## src/rtl/reg_scoreboard.sv

```systemverilog
// Destination-register scoreboard: per-register outstanding-write counters, RAW stall and busy count.
// Optional macro REG_SCOREBOARD_BYPASS_EN lets a same-cycle final write-back release the stall.
module reg_scoreboard #(
  parameter int CNT_W = 2
) (
  input  logic       clk,
  input  logic       rst_n,
  input  logic       iss_valid,
  input  logic [4:0] iss_rd,
  output logic       iss_ready,
  input  logic       wb_valid,
  input  logic [4:0] wb_rd,
  input  logic [4:0] rs,
  input  logic [4:0] rt,
  output logic       stall,
  output logic [5:0] busy_cnt,
  output logic       underflow
);

  localparam logic [CNT_W-1:0] CNT_MAX = '1;
  localparam logic [CNT_W-1:0] CNT_ONE = {{(CNT_W-1){1'b0}}, 1'b1};

  logic [CNT_W-1:0] cnt     [32];
  logic [CNT_W-1:0] cnt_nxt [32];
  logic [31:0]      busy_vec;
  logic [5:0]       busy_nxt;
  logic             underflow_nxt;
  logic             iss_fire;
  logic             wb_fire;

  // A same-register retire frees a slot in the same cycle, so a saturated counter may still accept.
  assign iss_ready = (cnt[iss_rd] != CNT_MAX) || (wb_valid && (wb_rd == iss_rd)) || (iss_rd == 5'd0);
  assign iss_fire  = iss_valid && iss_ready && (iss_rd != 5'd0);
  assign wb_fire   = wb_valid && (wb_rd != 5'd0);

  always_comb begin
    // NOTE: every output of this block gets a default first, so no path leaves a latch behind.
    cnt_nxt       = cnt;
    underflow_nxt = 1'b0;
    busy_nxt      = '0;
    for (int r = 1; r < 32; r++) begin
      if (iss_fire && (iss_rd == 5'(r)) && !(wb_fire && (wb_rd == 5'(r)))) begin
        cnt_nxt[r] = cnt[r] + CNT_ONE;
      end else if (wb_fire && (wb_rd == 5'(r)) && !(iss_fire && (iss_rd == 5'(r)))) begin
        if (cnt[r] == '0) underflow_nxt = 1'b1;
        else              cnt_nxt[r]    = cnt[r] - CNT_ONE;
      end
      if (cnt_nxt[r] != '0) busy_nxt = busy_nxt + 6'd1;
    end
    cnt_nxt[0] = '0;
  end

  always_comb begin
    busy_vec = '0;
    for (int r = 1; r < 32; r++) begin
`ifdef REG_SCOREBOARD_BYPASS_EN
      // The last outstanding write is being forwarded from write-back right now.
      busy_vec[r] = (cnt[r] != '0) && !(wb_valid && (wb_rd == 5'(r)) && (cnt[r] == CNT_ONE));
`else
      busy_vec[r] = (cnt[r] != '0);
`endif
    end
  end

  assign stall = busy_vec[rs] | busy_vec[rt];

  always_ff @(posedge clk) begin
    if (!rst_n) begin
      // NOTE: the counters are individual flops rather than a RAM, so they can and must take reset.
      cnt       <= '{default: '0};
      busy_cnt  <= '0;
      underflow <= 1'b0;
    end else begin
      // NOTE: non-blocking assignments for all state, so every flop samples pre-edge values.
      cnt       <= cnt_nxt;
      busy_cnt  <= busy_nxt;
      underflow <= underflow | underflow_nxt;
    end
  end

endmodule
```

## config.mk

```make
export PLATFORM = asap7
export DESIGN_NAME = reg_scoreboard
export DESIGN_NICKNAME = d
export VERILOG_FILES = /design/src/rtl/reg_scoreboard.sv
export SDC_FILE = /design/constraint.sdc
export NUM_CORES = 1
export LEC_CHECK = 0
export ABC_AREA = 1
export BUFFER_PORTS_ARGS = -buffer_cell BUFx3_ASAP7_75t_R
export CORE_ASPECT_RATIO = 1.1
export CORE_MARGIN = 1.2
export CORE_UTILIZATION = 35
export CORNER = TC
export DETAILED_ROUTE_END_ITERATION = 7
export PLACE_DENSITY_LB_ADDON = 0.3
export SYNTH_ARGS = -nofsm -noshare
export SYNTH_HDL_FRONTEND = slang
export SYNTH_SLANG_ARGS = --single-unit
```

## constraint.sdc

```tcl
# times in ps, capacitances in fF
create_clock -name clk -period 2320 [get_ports clk]
set_input_delay 116 -clock clk [delete_from_list [all_inputs] [get_ports clk]]
set_output_delay 116 -clock clk [all_outputs]
set_load 0.5 [all_outputs]
```

==> Word-level counts from Yosys, hierarchy flattened <==
Cells that the tools add are included.
{ "classes": {"addsub": 92, "magnitude_cmp": 3, "n_eq_ne": 64, "mux": 224, "bitwise": 3, "n_reduce_logical": 288} }
{ "op_table": {"columns": ["op", "n"], "rows": [
  ["$mux W2", 95],
  ["$add A6 B1 Y6 const B", 30],
  ["$mux W6", 30],
  ["$eq A5 B5 Y1 const B", 32],
  ["$logic_and A1 B1 Y1", 128],
  ["$reduce_bool A2 Y1", 62],
  ["$mux W1", 96],
  ["$eq A5 B4 Y1 const B", 16],
  ["$add A2 B1 Y2 const B", 31],
  ["$logic_not A1 Y1", 62],
  ["$logic_not A2 Y1", 31],
  ["$sub A2 B1 Y2 const B", 31],
  ["$eq A5 B3 Y1 const B", 8],
  ["$eq A5 B2 Y1 const B", 4],
  ["$lt A5 B6 Y1 const B", 2],
  ["$bmux W1 S5", 2],
  ["$bmux W2 S5", 1],
  ["$eq A5 B1 Y1 const B", 2],
  ["$reduce_bool A5 Y1", 2],
  ["$ge A6 B6 Y1 const B", 1],
  ["$not A5 Y6", 1],
  ["$eq A5 B5 Y1", 1],
  ["$logic_not A5 Y1", 1],
  ["$logic_or A1 B1 Y1", 2],
  ["other kinds (2)", 3]
]} }
{ "word_totals": {"reg_bits": 71, "input_bits": 24, "out_inout_bits": 9, "elab_cells": 708} }

==> Logic depth before layout (Yosys ltp) <==
Gate-level depths: netlist (run 1).
{ "logic_depth": {"depth_word": 105, "depth_mapped": 59, "depth_no_buf": 57} }

==> Worst setup path after synthesis (run 1) <==
Ideal clock, no wire load.
{ "synth_timing": {"kind": "input -> register", "start": "input port iss_rd[2]", "end": "register busy_cnt[3]", "setup_time_ps": 21.6, "arrival_ps": 1737.9, "t_required_ps": 2298.4, "setup_slack_ps": 560.5, "path_stages": 54, "path_buffers": 2, "cell_sequence": "BUFx3 > NAND2x1 > INVx1 > OAI21x1 > NAND2x1 > OAI21x1 > NOR2x1 > OAI21x1 > NAND3x2 > NOR2x1 > INVx1 > AND2x2 > OA21x2 > OA21x2 > AO21x1 > NAND2x1 > NOR2x1 > NOR2x1 > (+18 left out) > INVx1 > FAx1 > INVx1 > XOR2x2 > OAI21x1 > AND2x2 > FAx1 > NOR2x1 > XOR2x2 > OA211x2 > NOR2x1 > XOR2x2 > OR2x2 > AND2x2 > FAx1 > INVx1 > OAI21x1 > AOI21x1"} }
{ "synth_between": {"elab_chain_cells": 76, "word_cells_on_any_way": 322, "cone_classes": "add/sub (30); eq/ne (33); mux (96); bitwise (1); reduce/logical (162)"} }
{ "synth_rtl": {"columns": ["item", "line", "source"], "rows": [
  ["from (decl)", "9", "input logic [4:0] iss_rd,"],
  ["$not A5 Y6 (implied by the code)", "32", "assign iss_ready = (cnt[iss_rd] != CNT_MAX) || (wb_valid && (wb_rd == iss_rd)) || (iss_rd == 5'd0);"],
  ["$bmux W2 S5", "32", null],
  ["$mux W2 (implied by the code) (2 in series)", "32", null],
  ["$ne A2 B2 Y1", "32", null],
  ["$logic_or A1 B1 Y1", "32", null],
  ["$logic_or A1 B1 Y1 (*)", "32", null],
  ["net iss_ready", "10", "output logic iss_ready,"],
  ["$logic_and A1 B1 Y1 (*) (2 in series)", "33", "assign iss_fire = iss_valid && iss_ready && (iss_rd != 5'd0);"],
  ["(+59 left out)", null, null],
  ["$add A6 B1 Y6", "48", "if (cnt_nxt[r] != '0) busy_nxt = busy_nxt + 6'd1;"],
  ["$mux W6", "48", null],
  ["$add A6 B1 Y6", "48", null],
  ["$mux W6", "48", null],
  ["$add A6 B1 Y6", "48", null],
  ["$mux W6", "48", null],
  ["$add A6 B1 Y6", "48", null],
  ["$mux W6 (*)", "48", null],
  ["to (signal assigned)", "76", "busy_cnt <= busy_nxt;"],
  ["to (decl)", "16", "output logic [5:0] busy_cnt,"]
]} }
The timed path passes the listed nets; every way through them passes the cells marked *. The select of a mux whose other input is x is not followed.
A chain may end at the register's enable or synchronous reset.

==> Final worst setup path (run 1) <==
{ "layout_timing": {"start": "input port iss_rd[0]", "end": "register busy_cnt[3]"} }
{ "layout_between": {"elab_chain_cells": 76, "word_cells_on_any_way": 322, "cone_classes": "add/sub (30); eq/ne (33); mux (96); bitwise (1); reduce/logical (162)"} }
{ "layout_rtl": {"columns": ["item", "line", "source"], "rows": [
  ["$not A5 Y6 (implied by the code)", "32", null],
  ["$bmux W2 S5", "32", null],
  ["$mux W2 (implied by the code) (2 in series)", "32", null],
  ["$ne A2 B2 Y1", "32", null],
  ["$logic_or A1 B1 Y1 (2 in series)", "32", null],
  ["$logic_and A1 B1 Y1 (2 in series)", "33", null],
  ["$logic_and A1 B1 Y1", "42, 44", null],
  ["$logic_not A1 Y1", "44", "end else if (wb_fire && (wb_rd == 5'(r)) && !(iss_fire && (iss_rd == 5'(r)))) begin"],
  ["(+57 left out)", null, null],
  ["$add A6 B1 Y6", "48", null],
  ["$mux W6", "48", null],
  ["$add A6 B1 Y6", "48", null],
  ["$mux W6", "48", null],
  ["$add A6 B1 Y6", "48", null],
  ["$mux W6", "48", null],
  ["$add A6 B1 Y6", "48", null],
  ["$mux W6 (*)", "48", null]
]} }
Every way passes the cells marked *; elsewhere a longest branch is shown, timed or not. The select of a mux whose other input is x is not followed.

==> flow_metrics.py, run 1 <==
metrics = {
    "clocking": {
        "cts_buffers": 9,
        "clockBufferDepth": 2,
        "tritoncts": "done",
        "htreeDepth": 3,
        "clockRootBuffer": "BUFx4",
        "cts_setup_buffers": 0,
        "hold_buffers": 0,
        "cts.clk_slew.worst_paths_ps": 23,
        "insertion_delay_ps": 68,
        "ctsResizeCount": 0,
        "cts_sinks": 68,
    },
    "place": {
        "port-buffer-count": 31,
        "dpl_cell_area_um2": 145,
        "placed_cells": 1508,
        "gp_congestion": 0.611,
        "dp_hpwl_um": 2920,
    },
    "drt": {
        "drtIter0Drc": 172,
        "vias_per_cell": 7.41,
        "wl_per_cell_um": 2.31,
        "via_count": 11277,
        "ant_nets": 0,
        "finalWirelength_um": 3510,
        "drtPass1Iterations": 4,
        "drc": 0,
    },
    "layout": {
        "drive_above_1_share_pct": 18.2,
        "finalNetCount": 1405,
        "diodes": 0,
        "area_delta_synth_final_pct": 2.26,
        "fin_util_pct": 36.6,
        "design_area_um2": 146,
        "layout_commonest_cell": "INVx1",
        "final_cell_mix": "INVx1, NOR2x1, OAI21x1",
        "stdcell_count": 1522,
    },
    "floorplanning": {
        "fp.dieH_um": 23.6,
        "ioPinCount": 33,
        "die_w_um": 21.6,
        "initial_core_util_pct": 35.8,
        "rows": 77,
        "die-area_um2": 510,
        "core-area_um2": 399,
    },
    "power": {
        "vdd_ir_drop_max_mv": 0.225,
        "total_power_uw": 93.4,
        "leakage_uw": 0.140,
        "pwr_density_cell_nw_per_um2": 640,
    },
    "global_route": {
        "grt_pass1_wl_um": 5330,
        "grt_pass1_vias": 10006,
        "grt_max_degree": 48,
        "track_usage_pct": 8.39,
        "grt_overflow": 0,
    },
    "critical_path": {
        "worst-setup-path-type": "input port to register",
        "reg2reg_to": "busy_cnt[3]",
        "cp_max_fo": 47,
        "cp-end-kind": "register",
        "timing.rr.start": "cnt[38]",
        "r2r_slack_ps": 496,
        "cpPeakStageDelay_ps": 123,
        "ff2ff_path_depth": 53,
        "crit_arrival_ps": 2096,
        "start_kind": "input port",
        "required_ps": 2371,
        "critical-path-slowest-cell": "INVx2",
    },
    "sta": {
        "hold_violations": 0,
        "fin_crit_ps": 2045,
        "rsz0062_at_grt": "false",
        "fin_skew_ps": 4.50,
        "tightestPinTransition_ps": 247,
        "finalMaxSlewViolations": 0,
        "fmax_ghz": 0.489,
        "setup_tns_ps": 0,
        "period_share_pct": 88.2,
        "max_slew_margin_pct": 22.8,
        "setup_violations": 0,
    },
    "hold_path": {
        "hold_class": "register to register",
        "worstHoldEndpoint": "cnt[41]",
        "holdPathStages": 1,
        "hp-start": "cnt[40]",
    },
    "synth": {
        "yosysUniqueCellTypes": 45,
        "syn_area_um2": 143,
        "synth_seq_cells": 68,
        "avgSynthCellArea_um2": 0.104,
        "yosysWarnings": 1,
        "ys_seq_area_share_pct": 13.9,
        "synth_cells": 1373,
        "synth_nets": 1413,
    },
    "run": {
        "max-cap-violations": 0,
    },
    "run_status": {
        "status": "finished clean",
    },
}
[cell usage after synthesis (all sizes together)]
master / count / share of area (%)
AOI21: 109 / 8.9
OR2: 3 / 0.18
AO22: 4 / 0.37
AND3: 62 / 3.8
NAND2: 123 / 7.8
AND4: 5 / 0.36
OAI21: 135 / 11
AOI211: 5 / 0.61
NAND3: 9 / 1.3
OAI22: 3 / 0.31
XNOR2: 9 / 1.0
OR5: 1 / 0.082
AOI221: 4 / 0.57
AO221: 4 / 0.41
MAJ: 3 / 0.28
TIELO: 1 / 0.031
AND2: 80 / 5.0
OR3: 40 / 2.5
AO21: 70 / 4.3
OA31: 1 / 0.15
FA: 16 / 2.3
AOI22: 1 / 0.10
NOR3: 14 / 1.6
OA211: 23 / 1.9
DFFHQN: 68 / 14
INV: 240 / 7.6
NOR2: 196 / 12
OA21: 39 / 2.8
BUF: 52 / 3.8
AND5: 6 / 0.49
XOR2: 21 / 2.4
OR4: 3 / 0.21
AO32: 23 / 1.9
[how the worst max path moves through the flow]
stage,startpoint,end,slack [ps],cells past startpoint
6_report,iss_rd[0],busy_cnt[3],275,55
5_1_grt,iss_rd[0],busy_cnt[3],171,55
4_1_cts,iss_rd[0],busy_cnt[3],269,55
3_5_place_dp,iss_rd[0],busy_cnt[2],197,53
3_3_place_gp,iss_rd[0],busy_cnt[2],220,53
2_1_floorplan,iss_rd[2],busy_cnt[3],560,54
[cell families after synthesis]
kind of cell	count (synthesis)	share of synthesized area, %
adders and majority gates	19	2.57
xor gates and xnor gates	30	3.38
AOI/OAI and AO/OA	421	33.3
and+or+nand+nor	542	35.4
other	1	0.0307
buffers and inverters	292	11.4
DFF	68	13.9
[per-stage QoR]
step	setup slack (ps)	hold WS, ps
finish	275	74.7
global route	171	77.0
CTS	269	74.1
detailed placement	197	73.9
global placement	220	73.3
floorplan	560	65.6
[area by class of cell]
type,instances,area [um^2]
Clock buffer,12,1.18
Clock inverter,2,0.146
Fill cell,2125,253
Inverter,240,10.8
Multi-Input combinational cell,1012,107
Sequential cell,68,19.8
Tap cell,154,4.49
Tie cell,1,0.0437
Timing Repair Buffer,33,2.89
[state kept, by name, indices dropped and copies added, names as in the netlist]
signal	cells
cnt	62
underflow	1
busy_cnt	5
[metal layers]
| metal | global-route usage (%) | vias to the layer above | wire length (um) |
|---|---|---|---|
| M2 | 19.8 | 6270 | 1420 |
| M5 | 1.52 | 4 | 54 |
| M6 | 0.147 | 0 | 9 |
| M1 | - | 4459 | - |
| M4 | 1.88 | 30 | 286 |
| M7 | 0 | - | 0 |
| M3 | 17.2 | 514 | 1750 |
[power by group]
group / leakage [uW] / total [uW] / internal, uW / switching, uW
Combinational: 0.124 / 35.2 / 14.0 / 21.1
Clock: 0.00150 / 22.0 / 8.94 / 13.1
Sequential: 0.0149 / 36.2 / 35.6 / 0.584
Total: 0.140 / 93.4 / 58.5 / 34.7
[critical path, delay by kind of cell]
kind	cells	cell delay [ps]
fa+ha+maj	9	601
xor+xnor	9	367
buf+inv	11	392
simple gates	18	416
compound gates	8	166
Power figures use the tool's default switching activity.
==> run 2: changes to the inputs <==
--- a/config.mk
+++ b/config.mk
@@ -5,7 +5,6 @@
 export SDC_FILE = /design/constraint.sdc
 export NUM_CORES = 1
 export LEC_CHECK = 0
-export ABC_AREA = 1
 export BUFFER_PORTS_ARGS = -buffer_cell BUFx3_ASAP7_75t_R
 export CORE_ASPECT_RATIO = 1.1
 export CORE_MARGIN = 1.2
==> flow_metrics.py, run 2 <==
metrics = {
    "power": {
        "vdd_ir_drop_max_mv": 0.312,
        "leakage_uw": 0.133,
        "pwr_density_cell_nw_per_um2": 788,
        "total_power_uw": 104,
    },
    "synth": {
        "synth_area_leader_cell": "DFFHQNx1",
        "synthTopCellsByCount": "AND2x2, AO21x1, INVx1, NAND2x1, AND3x1",
        "synth_top_area_share_pct": 15.4,
        "yosysWarnings": 1,
        "synth_cells": 1180,
        "synth_most_common_cell": "AND2x2",
        "syn_area_um2": 129,
        "ys_seq_area_share_pct": 15.4,
        "avgSynthCellArea_um2": 0.109,
        "synth_nets": 1220,
        "async_flop_share_pct": 0,
        "yosysUniqueCellTypes": 49,
        "synth_area_leaders": "DFFHQNx1, AND2x2, AO21x1",
        "synth_seq_cells": 68,
        "synth_ff_type": "DFFHQNx1",
    },
    "layout": {
        "diodes": 0,
        "fin_util_pct": 36.1,
        "finalNetCount": 1183,
        "regArea_um2": 19.8,
        "reg_top3": "cnt: 62 flops, busy_cnt: 5 flops, underflow: 1 flops",
        "multi_input_area_um2": 97.8,
        "top_register": "cnt",
        "nFillCells": 1860,
        "largest_reg_flops": 62,
        "final_cell_mix": "AND2x2, AO21x1, INVx1",
        "drive_above_1_share_pct": 34.8,
        "area_delta_synth_final_pct": 1.90,
        "layout_commonest_cell": "AND2x2",
    },
    "drt": {
        "drtIter0Drc": 222,
        "via_count": 10422,
        "finalWirelength_um": 3330,
        "wl_per_cell_um": 2.57,
        "drc": 0,
        "drtPass1Iterations": 4,
        "vias_per_cell": 8.04,
        "ant_nets": 0,
    },
    "floorplanning": {
        "core-area_um2": 365,
        "fp.dieH_um": 22.5,
        "rows": 74,
        "die_w_um": 20.7,
        "die-area_um2": 467,
        "ioPinCount": 33,
        "initial_core_util_pct": 35.4,
    },
    "clocking": {
        "hold_buffers": 0,
        "clockBufferDepth": 2,
        "ctsResizeCount": 0,
        "htreeDepth": 3,
        "cts_setup_buffers": 0,
        "cts_buffers": 9,
        "clockRootBuffer": "BUFx4",
        "cts.clk_slew.worst_paths_ps": 27,
        "cts_sinks": 68,
        "tritoncts": "done",
        "insertion_delay_ps": 70,
    },
    "sta": {
        "fin_skew_ps": 6.03,
        "max_slew_margin_pct": 21.4,
        "setup_tns_ps": 0,
        "fmax_ghz": 0.467,
        "finalMaxSlewViolations": 0,
        "hold_violations": 0,
        "fin_crit_ps": 2139,
        "rsz0062_at_grt": "false",
        "period_share_pct": 92.2,
        "tightestPinTransition_ps": 251,
        "setup_violations": 0,
    },
    "critical_path": {
        "cp-end-kind": "register",
        "timing.rr.start": "cnt[39]",
        "critical-path-slowest-cell": "FAx1",
        "cp_max_fo": 73,
        "required_ps": 2376,
        "cp-startpoint": "iss_rd[0]",
        "cp_common_cell": "FAx1",
        "cpPeakStageDelay_ps": 159,
        "worst-setup-path-type": "input port to register",
        "start_kind": "input port",
        "crit_arrival_ps": 2195,
    },
    "global_route": {
        "track_usage_pct": 8.48,
        "use_m2_pct": 17.8,
        "grt-busiest-layer": "M3",
        "grt_overflow": 0,
        "grt_pass1_wl_um": 4930,
        "grt_use_m4_pct": 2.20,
        "grt_max_degree": 74,
        "grt_pass1_vias": 9065,
        "use_m3_pct": 18.5,
    },
    "run_status": {
        "status": "finished clean",
    },
    "place": {
        "gp_congestion": 0.620,
        "dp_hpwl_um": 2570,
        "port-buffer-count": 31,
    },
    "run": {
        "max-cap-violations": 0,
    },
    "hold_path": {
        "hp-start": "cnt[22]",
        "hold_class": "register to register",
    },
}
[run 2: cell types whose count changed in the layout (fill, tap and decap cells not counted), sizes merged, moves of 27 or more]
cell | previous run | this run
AND2 | 80 | 118
AO21 | 70 | 114
AOI21 | 109 | 28
INV | 242 | 111
NOR2 | 196 | 47
OA211 | 23 | 50
OAI21 | 135 | 38
OR3 | 40 | 80
XNOR2 | 9 | 45
[run 2: logic make-up after synthesis]
family | count (synthesis) | share of synthesized area [%]
and+or+nand+nor | 499 | 35.4
AOI/OAI and AO/OA | 333 | 28.7
buffers and inverters | 186 | 8.92
DFF | 68 | 15.4
xor gates and xnor gates | 54 | 6.74
adders and majority gates | 39 | 4.87
other | 1 | 0.0339
[run 2: final cells by class]
| cell class | count | share of cell area (%) |
|---|---|---|
| Clock buffer | 11 | 1.19 |
| Clock inverter | 5 | 0.510 |
| Inverter | 107 | 3.58 |
| Multi-Input combinational cell | 925 | 74.3 |
| Sequential cell | 68 | 15.1 |
| Tap cell | 148 | 3.28 |
| Tie cell | 1 | 0.0332 |
| Timing Repair Buffer | 31 | 2.06 |
[run 2: per-stage QoR]
stage | cells | instance area (um^2) | hold WS, ps | worst slack (ps)
finish | 1296 | 132 | 72.0 | 181
detailed placement | 1280 | 129 | 75.5 | 114
global route | 1296 | 132 | 75.1 | 107
CTS | 1296 | 132 | 71.7 | 193
global placement | 1280 | 129 | 76.6 | 140
floorplan | 1180 | 129 | 71.4 | 476
[run 2: path summary, 6_finish.rpt]
path / slack [ps] / cells after the start / to
worst min-delay path: 72 / 2 / cnt[23]
worst min register to register: 72 / 2 / cnt[23]
worst max-delay path: 181 / 47 / busy_cnt[3]
worst max register to register: 230 / 46 / busy_cnt[3]
[run 2: metal layers]
| layer | wire [um] | up-vias |
|---|---|---|
| M2 | 1200 | 5759 |
| M1 | - | 3997 |
| M6 | 0 | 0 |
| M5 | 89 | 0 |
| M4 | 290 | 66 |
| M3 | 1750 | 600 |
| M7 | 0 | - |
[run 2: worst max-delay path, delay by kind of cell]
| family | cells | cell delay [ps] |
|---|---|---|
| buffers and inverters | 6 | 233 |
| AOI/OAI and AO/OA | 5 | 172 |
| and+or+nand+nor | 14 | 479 |
| adders and majority gates | 10 | 727 |
| xor gates and xnor gates | 12 | 425 |
[run 2: power by group]
group / internal, uW / switching [uW]
clock network: 14.3 / 16.0
logic: 17.6 / 19.7
registers: 35.5 / 0.586
==> run 3: changes to the inputs <==
==> constraint.sdc (replaced) <==
# times in ps, capacitances in fF
create_clock -name clk -period 2320 [get_ports clk]
set_input_delay 464 -clock clk [delete_from_list [all_inputs] [get_ports clk]]
set_output_delay 464 -clock clk [all_outputs]
set_load 0.5 [all_outputs]
==> flow_metrics.py, run 3 (same netlist as run 2, synthesis figures left out) <==
metrics = {
    "floorplanning": {
        "fp.dieH_um": 22.5,
        "ioPinCount": 33,
        "die_w_um": 20.7,
        "die-area_um2": 467,
        "rows": 74,
        "initial_core_util_pct": 35.4,
        "core-area_um2": 365,
    },
    "sta": {
        "tightestPinTransition_ps": 241,
        "period_share_pct": 96.0,
        "fin_skew_ps": 3.82,
        "setup_tns_ps": 0,
        "fin_crit_ps": 2228,
        "rsz0062_at_grt": "false",
        "max_slew_margin_pct": 24.7,
        "setup_violations": 0,
        "finalMaxSlewViolations": 0,
        "fmax_ghz": 0.449,
        "hold_violations": 0,
    },
    "hold_path": {
        "hold_class": "register to register",
    },
    "power": {
        "vdd_ir_drop_max_mv": 0.221,
        "leakage_uw": 0.137,
        "total_power_uw": 106,
        "pwr_density_cell_nw_per_um2": 791,
    },
    "layout": {
        "final_cell_mix": "AND2x2, AO21x1, INVx1",
        "layout_commonest_cell": "AND2x2",
        "nFillCells": 1863,
        "stdcell_count": 1318,
        "finalNetCount": 1205,
        "fin_util_pct": 36.6,
        "drive_above_1_share_pct": 36.0,
        "top_register": "cnt",
        "largest_reg_flops": 62,
        "area_delta_synth_final_pct": 3.45,
        "reg_top3": "cnt: 62 flops, busy_cnt: 5 flops, underflow: 1 flops",
        "diodes": 0,
    },
    "drt": {
        "wl_m2_um": 1220,
        "finalWirelength_um": 3370,
        "ant_nets": 0,
        "wl_m4_um": 277,
        "drc": 0,
        "wl_per_cell_um": 2.55,
        "top_layer_used": "M5",
        "drtPass1Iterations": 4,
        "via_count": 10466,
        "drtIter0Drc": 270,
        "route.m3.wl_um": 1780,
        "vias_per_cell": 7.94,
    },
    "critical_path": {
        "r2r_slack_ps": 416,
        "start_kind": "input port",
        "cp_max_fo": 16,
        "worst-setup-path-type": "input port to register",
        "cp-end-kind": "register",
        "cp_common_cell": "FAx1",
        "cpPeakStageDelay_ps": 113,
        "critical-path-slowest-cell": "FAx1",
        "crit_arrival_ps": 2283,
        "required_ps": 2375,
    },
    "global_route": {
        "track_usage_pct": 8.62,
        "grt_pass1_wl_um": 5030,
        "grt_pass1_vias": 9237,
        "grt_overflow": 0,
        "grt_max_degree": 41,
    },
    "clocking": {
        "htreeDepth": 3,
        "clockBufferDepth": 2,
        "cts_sinks": 68,
        "ctsResizeCount": 0,
        "hold_buffers": 0,
        "clockRootBuffer": "BUFx4",
        "cts.clk_slew.worst_paths_ps": 25,
        "insertion_delay_ps": 69,
        "tritoncts": "done",
        "cts_setup_buffers": 3,
        "cts_buffers": 9,
    },
    "place": {
        "dp_hpwl_um": 2640,
        "port-buffer-count": 31,
        "placed_cells": 1299,
        "gp_congestion": 0.609,
    },
    "run": {
        "max-cap-violations": 0,
    },
    "run_status": {
        "status": "finished clean",
    },
}
run 3: changes by cell type in the layout (fill, tap and decap cells not counted):
cell          previous run  this run
INVx5                    2         0
BUFx6f                   0         3
INVx6                    0         1
CKINVDCx5p33             1         0
BUFx10                   1         2
BUFx4f                   0         1
BUFx3                   31        50
run 3: per-stage QoR:
step           cell area (um^2)  worst slack [ps]  hold slack [ps]
5_1_grt                     134              24.7             81.4
3_5_place_dp                131             -97.3             77.2
3_3_place_gp                131             -62.3             76.2
6_report                    134              92.1             77.1
2_1_floorplan               129               128             71.4
4_1_cts                     134              97.9             76.6
run 3: final timing paths:
| kind | start | to | cells past startpoint |
|---|---|---|---|
| hold reg to reg | cnt[50] | cnt[51] | 2 |
| hold / removal | cnt[50] | cnt[51] | 2 |
| setup / recovery | iss_rd[1] | busy_cnt[3] | 48 |
| setup reg to reg | cnt[39] | busy_cnt[3] | 47 |
run 3: power by group:
part	switching, uW	internal, uW
Clock	14.7	16.3
Sequential	0.584	35.5
Combinational	20.1	18.5
run 3: critical path: cells and delay by family:
family          cells  cell delay, ps
buf+inv             8             219
xor+xnor           12             424
simple gates       13             384
fa+ha+maj          10             611
compound gates      5             171
run 3: layer usage:
layer / global-route usage (%) / vias up
M3: 19.1 / 549
M7: 0 / -
M4: 1.62 / 68
M2: 18.6 / 5808
M6: 0 / 0
M5: 2.12 / 0
M1: - / 4041
run 3: final cells by class:
| class | count | area [um^2] | share of cell area [%] |
|---|---|---|---|
| clock buffer | 13 | 1.88 | 1.41 |
| clock inverter | 3 | 0.262 | 0.196 |
| inverter | 107 | 4.71 | 3.52 |
| multi-input combinational | 925 | 97.8 | 73.2 |
| sequential | 68 | 19.8 | 14.8 |
| tap | 148 | 4.32 | 3.23 |
| tie | 1 | 0.0437 | 0.0327 |
| timing repair buffer | 53 | 4.81 | 3.60 |
